[config.mk]
export PLATFORM = ihp-sg13g2
export DESIGN_NAME = cart_mem_arb
export DESIGN_NICKNAME = d
export VERILOG_FILES = /design/src/rtl/cart_mem_arb.sv
export SDC_FILE = /design/constraint.sdc
export NUM_CORES = 1
export LEC_CHECK = 0
export BUFFER_PORTS_ARGS = -buffer_cell sg13g2_buf_1
export CORE_MARGIN = 25
export CORE_UTILIZATION = 50
export DETAILED_ROUTE_END_ITERATION = 16
export GPL_TIMING_DRIVEN = 0
export PLACE_DENSITY = 0.9
export SYNTH_ARGS = -nofsm -noshare
export SYNTH_HDL_FRONTEND = slang
export SYNTH_SLANG_ARGS = --single-unit
[constraint.sdc]
create_clock -name MCLK -period 1.7 [get_ports MCLK]
set_clock_uncertainty 0.15 [all_clocks]
set_input_delay 0.255 -clock MCLK [delete_from_list [all_inputs] [get_ports MCLK]]
set_output_delay 0.255 -clock MCLK [all_outputs]
set_load 0.01 [all_outputs]
[src/rtl/cart_mem_arb.sv]
// rtl/cart_mem_arb.sv - cartridge read / ROM loader write arbiter for one shared word memory
module cart_mem_arb #(
    parameter int ADDR_W  = 21,
    parameter int DATA_W  = 16,
    parameter int TIMEOUT = 63
) (
    input  logic              MCLK,
    input  logic              SRES,
    input  logic [ADDR_W-1:0] cart_address,
    input  logic              cart_cs,
    input  logic              cart_oe,
    output logic [DATA_W-1:0] cart_data,
    output logic              cart_valid,
    input  logic              ld_req,
    input  logic [ADDR_W-1:0] ld_addr,
    input  logic [DATA_W-1:0] ld_data,
    output logic              ld_ack,
    output logic              mem_req,
    output logic              mem_we,
    output logic [ADDR_W-1:0] mem_addr,
    output logic [DATA_W-1:0] mem_wdata,
    input  logic              mem_ready,
    input  logic [DATA_W-1:0] mem_rdata,
    input  logic              mem_rvalid,
    output logic              timeout_err
);

    localparam int CNT_W = (TIMEOUT < 1) ? 1 : $clog2(TIMEOUT + 1);
    localparam logic [CNT_W-1:0] TO_LAST = CNT_W'(TIMEOUT - 1);

    typedef enum logic [1:0] {IDLE, RD_CMD, RD_WAIT, WR_CMD} state_t;

    state_t            state, state_nxt;
    logic [ADDR_W-1:0] tag_addr, tag_addr_nxt;
    logic              tag_valid, tag_valid_nxt;
    logic [CNT_W-1:0]  cnt, cnt_nxt;
    logic [DATA_W-1:0] cart_data_nxt;
    logic              cart_valid_nxt;
    logic              ld_ack_nxt;
    logic              mem_req_nxt;
    logic              mem_we_nxt;
    logic [ADDR_W-1:0] mem_addr_nxt;
    logic [DATA_W-1:0] mem_wdata_nxt;
    logic              timeout_err_nxt;
    logic              sel;
    logic              hit;

    always_ff @(posedge MCLK or negedge SRES) begin
        if (!SRES) begin
            state       <= IDLE;
            tag_addr    <= '0;
            tag_valid   <= 1'b0;
            cnt         <= '0;
            cart_data   <= '1;
            cart_valid  <= 1'b0;
            ld_ack      <= 1'b0;
            mem_req     <= 1'b0;
            mem_we      <= 1'b0;
            mem_addr    <= '0;
            mem_wdata   <= '0;
            timeout_err <= 1'b0;
        end else begin
            state       <= state_nxt;
            tag_addr    <= tag_addr_nxt;
            tag_valid   <= tag_valid_nxt;
            cnt         <= cnt_nxt;
            cart_data   <= cart_data_nxt;
            cart_valid  <= cart_valid_nxt;
            ld_ack      <= ld_ack_nxt;
            mem_req     <= mem_req_nxt;
            mem_we      <= mem_we_nxt;
            mem_addr    <= mem_addr_nxt;
            mem_wdata   <= mem_wdata_nxt;
            timeout_err <= timeout_err_nxt;
        end
    end

    always_comb begin
        state_nxt       = state;
        tag_addr_nxt    = tag_addr;
        tag_valid_nxt   = tag_valid;
        cnt_nxt         = cnt;
        cart_data_nxt   = cart_data;
        ld_ack_nxt      = 1'b0;
        mem_req_nxt     = mem_req;
        mem_we_nxt      = mem_we;
        mem_addr_nxt    = mem_addr;
        mem_wdata_nxt   = mem_wdata;
        timeout_err_nxt = timeout_err;

        sel = cart_cs & cart_oe;
        hit = sel & tag_valid & (cart_address == tag_addr);

        case (state)
            IDLE: begin
                if (sel && !hit) begin
                    state_nxt     = RD_CMD;
                    tag_addr_nxt  = cart_address;
                    tag_valid_nxt = 1'b0;
                    mem_req_nxt   = 1'b1;
                    mem_we_nxt    = 1'b0;
                    mem_addr_nxt  = cart_address;
                end else if (ld_req && !ld_ack) begin
                    // ld_req is still high in the ack cycle; that word is already written
                    state_nxt     = WR_CMD;
                    mem_req_nxt   = 1'b1;
                    mem_we_nxt    = 1'b1;
                    mem_addr_nxt  = ld_addr;
                    mem_wdata_nxt = ld_data;
                    if (tag_valid && (ld_addr == tag_addr)) begin
                        tag_valid_nxt = 1'b0;
                    end
                end
            end
            RD_CMD: begin
                if (mem_ready) begin
                    state_nxt   = RD_WAIT;
                    mem_req_nxt = 1'b0;
                    cnt_nxt     = '0;
                end
            end
            RD_WAIT: begin
                if (mem_rvalid) begin
                    cart_data_nxt = mem_rdata;
                    tag_valid_nxt = 1'b1;
                    state_nxt     = IDLE;
                end else if (cnt == TO_LAST) begin
                    cart_data_nxt   = '1;
                    timeout_err_nxt = 1'b1;
                    state_nxt       = IDLE;
                end else begin
                    cnt_nxt = cnt + 1'b1;
                end
            end
            WR_CMD: begin
                if (mem_ready) begin
                    mem_req_nxt = 1'b0;
                    mem_we_nxt  = 1'b0;
                    ld_ack_nxt  = 1'b1;
                    state_nxt   = IDLE;
                end
            end
            default: state_nxt = IDLE;
        endcase

        // evaluated against the post-edge tag so a fill or invalidate takes effect at once
        cart_valid_nxt = sel & tag_valid_nxt & (cart_address == tag_addr_nxt);
    end

endmodule

==> impl_metrics.csv, run 1 <==
group,metric,value,unit
layout,design_area,10900,um^2
synth,seq_area_frac_synth,56.2,%
synth,syn_area,7670,um^2
setup_path,worst-endpoint-required,1.77,ns
synth,synth_seq_cells,88,
grt,grt_pass1_vias,4145,
floorplan,fp-row-count,32,
floorplan,ios,139,
routing,wl_metal4,1240,um
pwr,power,8.30,mW
status,failed_checks,"max-fanout violations",
sta,drv_fanout,1,
routing,wl_metal2,11800,um
cts,clockBufferDepth,2,
routing,drt_first_pass_iters,4,
status,status,"complete, but fails checks",
cts,htreeDepth,4,
cts,cts_tree,"done",
floorplan,die_area,30200,um^2
cts,cts_made_buffers,17,
sta,fmax,0.603,GHz
sta,period_needed,1.66,ns
place,gp_congestion,0.594,
routing,first_iter_violations,252,
setup_path,worstSetupEndpointType,"flip-flop",
routing,via_per_inst,6.13,
synth,synth.area.top_cells,"dfrbpq_1 56%, mux2_1 9.2%, xnor2_1 4.9%",
sta,fin_ws,0.0428,ns
floorplan,die_height,174,um
setup_path,crit_chain,"dlygate4sd3_1, buf_1, xor2_1, nor3_2, and4_2, nor2_2, buf_8, buf_4, mux2_1",
sta,tightest_slew,0.264,ns
floorplan,coreArea,14900,um^2
synth,yosys_warnings,1,
synth,synth_flop_cell,"dfrbpq_1",
floorplan,start_util,51.4,%
cts,root_buffer,"buf_4",
pwr,power_density,762,nW/um^2
setup_path,worstSetupPathType,"in2reg",
grt,grt_pass1_wl,32500,um
sta,finalMaxSlewViolations,0,
routing,drtAntennaViolNets,0,
sta,setup_viol,0,
setup_path,crit_path_start_kind,"input port",
layout,nets,750,
routing,wl,22400,um
grt,gr-total-overflow,0,
grt,grt_usage,9.63,%
layout,nFillCells,618,
routing,post_drt_wl_per_cell,33.1,um
layout,antenna_cells,0,
synth,avgSynthCellArea,19.2,um^2
place,post-place-ws,-0.547,ns
synth,synthDistinctLibCells,30,
routing,metal3WireLength,9260,um
cts,clock_sinks,88,
grt,grt_max_degree,17,
synth,synthCells,400,
routing,vias,4138,
pwr,ir_worst_vdd,0.00900,V
synth,synthTopCellsByCount,"88 x dfrbpq_1, 63 x inv_1, 39 x mux2_1",
setup_path,crit_fanout,8,
pwr,p_leak,352,nW
setup_path,max_stage_delay,0.36,ns
synth,synth_top_area_cell,"dfrbpq_1",
place,dp.final_hpwl,15000,um
sta,relSlewSlack,89.5,%
synth,syn_nets,481,
place,numPortBuffers,138,
floorplan,fp.dieW,174,um
routing,route.detailed.drc,0,
setup_path,crit_slowest_cell,"dlygate4sd3_1",
floorplan,tap_cells,0,
synth,synth_top_area_share,56.2,%
cts,path_clk_slew,0.04,ns
synth,synth_most_common_cell,"dfrbpq_1",
sta,post-route-period-util,97.5,%
layout,area_growth,41.9,%
sta,hold_violations,0,
routing,top_layer_used,"Metal5",
layout,layout-drive-gt1-share,7.41,%
grt,antenna_found_initial,0,
setup_path,critPathArrivalTime,1.73,ns
run,drv_cap,0,
min_path,hold_class,"in2reg",
place,placed_area,8890,um^2
cts,clock_latency,0.34,ns
==> metrics by stage <==
step | TNS, ns | hold slack (ns) | cells | util [%]
finish | 0 | 0.0146 | 675 | 73.0
global route | -0.215 | 0.00207 | 675 | 73.0
CTS | 0 | 0.00469 | 668 | 70.8
detailed placement | -16.00 | 0.128 | 568 | 59.6
global placement | -84.21 | 0.123 | 538 | 58.1
floorplan | 0 | 0.113 | 400 | -
==> cells in the final DEF (no fill, tap or decap), types with 5 or more instances in the layout <==
| master | netlist | layout |
|---|---|---|
| nand2b_1 | 8 | 8 |
| mux2_1 | 39 | 39 |
| buf_8 | 4 | 25 |
| nand2_1 | 25 | 24 |
| nand4_1 | 9 | 9 |
| dfrbpq_1 | 88 | 86 |
| buf_1 | 6 | 172 |
| a221oi_1 | 21 | 21 |
| nor3_1 | 23 | 22 |
| xor2_1 | 16 | 16 |
| dlygate4sd3_1 | 0 | 72 |
| nor2_1 | 6 | 5 |
| buf_16 | 0 | 5 |
| inv_1 | 63 | 71 |
| xnor2_1 | 26 | 26 |
| o21ai_1 | 22 | 22 |
| nand3_1 | 7 | 7 |
| buf_2 | 6 | 6 |
==> logic make-up (layout without fill, tap and decap cells) <==
kind of cell / after synthesis / in the layout / synth area share [%]
buffers and inverters: 80 / 355 / 7.17
AND/OR/NAND/NOR: 99 / 99 / 11.7
XOR/XNOR: 42 / 42 / 7.95
flip-flops: 88 / 88 / 56.2
multiplexers: 39 / 39 / 9.22
AO/OA/AOI/OAI: 52 / 52 / 7.78
==> sequential cells by signal, indices dropped and copies added (netlist names), 2 cells and up <==
signal	flops
tag_addr	21
state	2
cnt	6
mem_wdata	16
cart_data	16
mem_addr	21
==> critical path: cells and delay by family <==
kind	cells	cell delay, ns
AND/OR/NAND/NOR	3	0.53
multiplexers	1	0.15
XOR/XNOR	1	0.12
buffers and inverters	4	0.67
==> path summary, 6_finish.rpt <==
path | depth (start not counted) | endpoint | slack (ns) | from
setup / recovery | 9 | tag_addr[14] | 0.04 | cart_address[9]
hold / removal | 2 | tag_addr[13] | 0.01 | cart_address[13]
setup reg to reg | 8 | tag_addr[14] | 0.07 | state[0]
hold reg to reg | 1 | timeout_err | 0.14 | timeout_err
max in group asynchronous | 5 | mem_wdata[13] | 0.55 | SRES
min in group asynchronous | 3 | tag_addr[7] | 0.29 | SRES
==> layer usage <==
| layer | track usage, % | vias up |
|---|---|---|
| Metal3 | 14.3 | 185 |
| Metal4 | 0.304 | 8 |
| Metal2 | 25.2 | 1979 |
| Metal1 | - | 1966 |
| Metal5 | 0 | - |
==> final cells by class <==
class	count	area, um^2	area share (%)
plain buffers	15	256	2.35
inverters	63	343	3.15
clock inverters	8	43.5	0.400
flip-flops and latches	88	4310	39.6
clock buffers	17	392	3.60
multi-input cells	232	2830	26.0
repair buffers	252	2710	24.8
==> where the power goes <==
| part | switching (mW) | internal [mW] |
|---|---|---|
| logic | 1.20 | 1.27 |
| registers | 0.436 | 4.09 |
| clock network | 0.566 | 0.724 |
==> timing repair <==
action                                 4_1_cts  5_1_grt
endpoints found under the hold margin       69        1
setup buffers                                4        8
hold buffers                                71        1
pin swaps                                    5       11
setup endpoints to repair                   51       49
resized for setup                           13       25
Power figures use the tool's default switching activity.
==> run 2: changes to the inputs <==
- CORE_MARGIN: 25 -> unset
==> run 2 against run 1 <==
The flow still finishes with violations (max-fanout violations). Flip-flop and latch count is the same. Worst setup slack lost 0.015 ns. Via count shrank 4.5%. Power shrank 2.6%.
==> impl_metrics.csv, run 2 (same netlist as run 1, synthesis figures left out) <==
group,metric,value,unit
floorplan,tap_cells,0,
floorplan,fp-row-count,32,
layout,fin_util,71.3,%
layout,design_area,10600,um^2
pwr,p_leak,357,nW
routing,drt_first_pass_iters,4,
place,placedCellCount,567,
sta,finalMaxSlewViolations,0,
setup_path,critPathArrivalTime,1.74,ns
grt,gr-total-overflow,0,
grt,grt_max_degree,17,
cts,path_clk_slew,0.04,ns
cts,root_buffer,"buf_4",
pwr,ir_worst_vdd,0.0145,V
grt,grt_pass1_wl,29700,um
cts,clock_latency,0.34,ns
grt,grt_usage,10.4,%
sta,period_needed,1.67,ns
setup_path,crit_fanout,8,
grt,antenna_found_initial,0,
min_path,hold-path-cell-count,2,
place,placed_area,8880,um^2
grt,grt_pass1_vias,3970,
layout,nFillCells,640,
layout,nets,743,
cts,htreeDepth,4,
sta,relSlewSlack,88.5,%
layout,antenna_cells,0,
layout,fin_cells,668,
setup_path,worstSetupEndpointType,"flip-flop",
sta,setup_viol,0,
setup_path,crit_path_start_kind,"flip-flop",
routing,route.detailed.drc,0,
routing,wl_metal4,1030,um
setup_path,worstSetupPathType,"reg2reg",
status,status,"complete, but fails checks",
place,numPortBuffers,138,
setup_path,worst-endpoint-required,1.76,ns
routing,post_drt_wl_per_cell,29.2,um
run,drv_cap,0,
sta,post-route-period-util,98.3,%
place,dp.final_hpwl,14500,um
cts,clockBufferDepth,2,
layout,area_growth,38.7,%
floorplan,die_height,159,um
cts,cts_made_buffers,17,
floorplan,coreArea,14900,um^2
floorplan,die_area,25200,um^2
layout,final_common_cell,"buf_1",
layout,layout-drive-gt1-share,8.08,%
layout,top_regs,"mem_addr: 21 flops, tag_addr: 21 flops",
sta,fmax,0.598,GHz
layout,final_cell_mix,"171 x buf_1, 80 x dfrbpq_1, 71 x inv_1, 68 x dlygate4sd3_1, 39 x mux2_1",
min_path,hold_class,"in2reg",
sta,setup_tns,0,ns
routing,metal3WireLength,8040,um
pwr,power_density,759,nW/um^2
routing,wl_metal2,10400,um
setup_path,worst_r2r_path_depth,8,
sta,drv_fanout,1,
sta,hold_violations,0,
routing,via_per_inst,5.91,
status,failed_checks,"max-fanout violations",
sta,whs,0.00966,ns
place,gp_congestion,0.593,
cts,clock_sinks,88,
routing,vias,3950,
floorplan,ios,139,
routing,top_layer_used,"Metal5",
routing,wl,19500,um
routing,first_iter_violations,217,
sta,tightest_slew,0.289,ns
routing,drtAntennaViolNets,0,
cts,cts_tree,"done",
floorplan,start_util,51.4,%
floorplan,fp.dieW,159,um
-- run 2: changes by cell type in the layout (fill, tap and decap cells not counted), sizes merged --
| cell | change |
|---|---|
| dlygate4sd3 | -4 |
| buf | -3 |
-- run 2: path summary, 6_finish.rpt --
| check | startpoint | endpoint | slack (ns) |
|---|---|---|---|
| setup / recovery | tag_addr[0] | mem_wdata[11] | 0.03 |
| min in group asynchronous | SRES | mem_wdata[9] | 0.14 |
| hold reg to reg | mem_req | mem_req | 0.13 |
| setup reg to reg | tag_addr[0] | mem_wdata[11] | 0.03 |
| max in group asynchronous | SRES | cart_data[6] | 0.68 |
| hold / removal | cart_address[18] | tag_addr[18] | 0.01 |
-- run 2: layer usage --
layer	GRT usage, %	vias up
Metal2	28.0	1859
Metal4	0.250	2
Metal5	0	-
Metal1	-	1952
Metal3	15.0	137
-- run 2: power breakdown --
group	switching (mW)	internal, mW
sequential	0.418	4.10
combinational	1.12	1.18
clock	0.529	0.724
-- run 2: worst max-delay path: stages, from the launching register on --
cell	delay (ns)
dfrbpq_2	0.20
xnor2_1	0.11
nand4_1	0.18
nor2_2	0.13
nand4_1	0.19
a21oi_2	0.16
buf_8	0.11
buf_4	0.13
mux2_1	0.19
-- run 2: repair_timing --
action,CTS,global route
setup buffers,4,6
resized for setup,15,24
setup endpoints to repair,51,48
pin swaps,9,12
hold buffers,60,8
hold endpoints to repair,60,7
-- run 2: metrics by stage --
step	setup WS, ns	total power [mW]
floorplan	0.307	5.72
global placement	-0.988	6.42
detailed placement	-0.527	6.59
CTS	0.00154	7.98
global route	-0.0939	8.47
finish	0.0282	8.08
-- run 2: cell type report --
type / count / area (um^2) / area share [%]
inverters: 63 / 343 / 3.22
flip-flops and latches: 88 / 4330 / 40.6
clock inverters: 8 / 43.5 / 0.409
clock buffers: 17 / 392 / 3.68
repair buffers: 245 / 2500 / 23.5
multi-input cells: 232 / 2830 / 26.6
plain buffers: 15 / 212 / 1.99
==> run 3: changes to the inputs <==
- CELL_PAD_IN_SITES_DETAIL_PLACEMENT: unset -> 1
- CELL_PAD_IN_SITES_GLOBAL_PLACEMENT: unset -> 1
- CORE_UTILIZATION: 50 -> 42
- HOLD_SLACK_MARGIN: unset -> 0.06
- PLACE_DENSITY: 0.9 -> 0.93
==> run 3 against run 2 <==
Final area up 3.0%. Critical endpoint is now mem_wdata[4]. First-iteration DRC count up 5.5%. Largest cell class unchanged. Routed wire length up 15%. Via count up 3.4%. Final cell count up 2.4%. Die area up 15%. The run still ends with max-fanout violations unresolved. Critical path depth up 1.
==> impl_metrics.csv, run 3 (same netlist as run 1, synthesis figures left out) <==
group,metric,value,unit
sta,setup_viol,0,
grt,antenna_found_initial,0,
sta,relSlewSlack,89.0,%
grt,grt_pass1_wl,32900,um
routing,post_drt_wl_per_cell,32.8,um
routing,via_per_inst,5.97,
sta,post-route-period-util,95.8,%
cts,cts_made_buffers,17,
setup_path,critPathMostFrequentCell,"nand4_1",
pwr,comb_power_share,29.9,%
sta,period_needed,1.63,ns
floorplan,die_area,28900,um^2
place,gp_congestion,0.541,
pwr,p_int,6.11,mW
routing,wl_metal4,574,um
floorplan,tap_cells,0,
place,dp.final_hpwl,15800,um
cts,clock_latency,0.33,ns
place,placedCellCount,569,
routing,route.detailed.drc,0,
status,status,"complete, but fails checks",
setup_path,reg2reg_slack,0.07,ns
pwr,power_density,757,nW/um^2
routing,first_iter_violations,229,
setup_path,crit_fanout,8,
routing,drt_first_pass_iters,4,
sta,drv_fanout,1,
layout,fin_cells,684,
cts,path_clk_slew,0.04,ns
run,drv_cap,0,
cts,cts_tree,"done",
sta,finalMaxSlewViolations,0,
place,numPortBuffers,138,
pwr,p_seq_share,54.8,%
setup_path,crit_chain,"xnor2_1, nand4_1, nor2_2, nand4_1, a21oi_2, buf_8, buf_16, buf_1, mux2_1",
floorplan,ios,139,
layout,nets,759,
floorplan,die_height,170,um
layout,layout-drive-gt1-share,7.75,%
cts,htreeDepth,4,
floorplan,start_util,43.0,%
layout,area_growth,42.9,%
grt,grt_usage,10.4,%
setup_path,worstSetupPathType,"reg2reg",
grt,gr-total-overflow,0,
cts,clockBufferDepth,2,
layout,design_area,11000,um^2
pwr,p_leak,448,nW
routing,wl,22500,um
floorplan,fp.dieW,170,um
routing,metal3WireLength,8990,um
cts,clock_sinks,88,
min_path,hold_class,"in2reg",
setup_path,critPathArrivalTime,1.69,ns
setup_path,worstSetupEndpointType,"flip-flop",
grt,grt_max_degree,17,
layout,antenna_cells,0,
layout,final_common_cell,"buf_1",
layout,top_regs,"mem_addr: 21 flops, tag_addr: 21 flops",
sta,tightest_slew,0.275,ns
setup_path,worst-endpoint-required,1.77,ns
sta,rsz0062_at_grt,"true",
routing,vias,4083,
setup_path,crit_path_start_kind,"flip-flop",
layout,nFillCells,1135,
grt,grt_pass1_vias,4290,
routing,drtAntennaViolNets,0,
status,failed_checks,"max-fanout violations",
cts,root_buffer,"buf_4",
pwr,p_sw,2.20,mW
setup_path,crit_slowest_cell,"nand4_1",
floorplan,fp-row-count,35,
pwr,ir_worst_vdd,0.0194,V
floorplan,coreArea,17800,um^2
pwr,switching_share,26.5,%
place,placed_area,8900,um^2
routing,wl_metal2,12900,um
sta,fmax,0.614,GHz
layout,final_cell_mix,"178 x buf_1, 80 x dfrbpq_1, 76 x dlygate4sd3_1, 71 x inv_1, 39 x mux2_1",
sta,hold_violations,0,
setup_path,max_stage_delay,0.21,ns
pwr,clockPowerShare,15.3,%
## run 3: cell types whose count changed in the layout (fill, tap and decap cells not counted), sizes merged
cell	before	now
buf	209	217
dlygate4sd3	68	76
## run 3: timing repair
| item | in CTS | in global routing |
|---|---|---|
| hold buffers | 75 | 1 |
| hold endpoints to repair | 75 | 1 |
| setup buffers | 5 | 9 |
| pin swaps | 6 | 12 |
| resized for setup | 13 | 31 |
| endpoints found under the setup margin | 51 | 60 |
## run 3: layout make-up
| class | instances | area [um^2] | area share [%] |
|---|---|---|---|
| sequential | 88 | 4330 | 39.5 |
| inverter | 63 | 343 | 3.13 |
| buffer | 17 | 274 | 2.50 |
| clock buffer | 17 | 392 | 3.57 |
| timing repair buffer | 259 | 2760 | 25.2 |
| multi-input combinational | 232 | 2820 | 25.7 |
| clock inverter | 8 | 43.5 | 0.397 |
## run 3: critical path: cells and delay by family (launching register included)
kind	cells	cell delay, ns
AND/OR/NAND/NOR	3	0.47
flip-flops	1	0.20
buffers and inverters	3	0.27
AO/OA/AOI/OAI	1	0.15
multiplexers	1	0.17
XOR/XNOR	1	0.11
## run 3: power by group through the flow
stage          Clock [mW]  Combinational (mW)  Sequential [mW]
6_report             1.27                2.48             4.55
5_1_grt              1.37                2.71             4.62
4_1_cts              1.29                2.26             4.50
3_5_place_dp            0                2.10             4.53
3_3_place_gp            0                1.96             4.49
2_1_floorplan           0                1.21             4.52
## run 3: final timing paths
path                                 endpoint  cells after the start    startpoint
worst max register to register   mem_wdata[4]                      9   tag_addr[3]
worst max-delay path             mem_wdata[4]                      9   tag_addr[3]
max in group asynchronous       cart_data[10]                      5          SRES
worst min register to register   cart_data[5]                      2  cart_data[5]
worst min-delay path                   cnt[5]                      4    mem_rvalid
min in group asynchronous         tag_addr[5]                      2          SRES
## run 3: per-stage QoR
stage / hold slack (ns) / setup WS [ns] / power, mW / utilization (%) / TNS [ns]
finish: 0.0697 / 0.0719 / 8.30 / 61.4 / 0
global route: 0.0844 / -0.0250 / 8.69 / 61.4 / -0.148
CTS: 0.0650 / 0.00257 / 8.05 / 59.6 / 0
global placement: 0.123 / -1.02 / 6.44 / 48.6 / -87.42
detailed placement: 0.129 / -0.541 / 6.63 / 49.9 / -16.94
floorplan: 0.113 / 0.307 / 5.72 / - / 0
## run 3: layer usage
| layer | up-vias | GRT usage [%] | part of all wire, % |
|---|---|---|---|
| Metal5 | - | 0 | 0 |
| Metal4 | 0 | 0.267 | 2.6 |
| Metal3 | 97 | 14.5 | 40 |
| Metal2 | 1991 | 28.5 | 57 |
| Metal1 | 1995 | - | - |
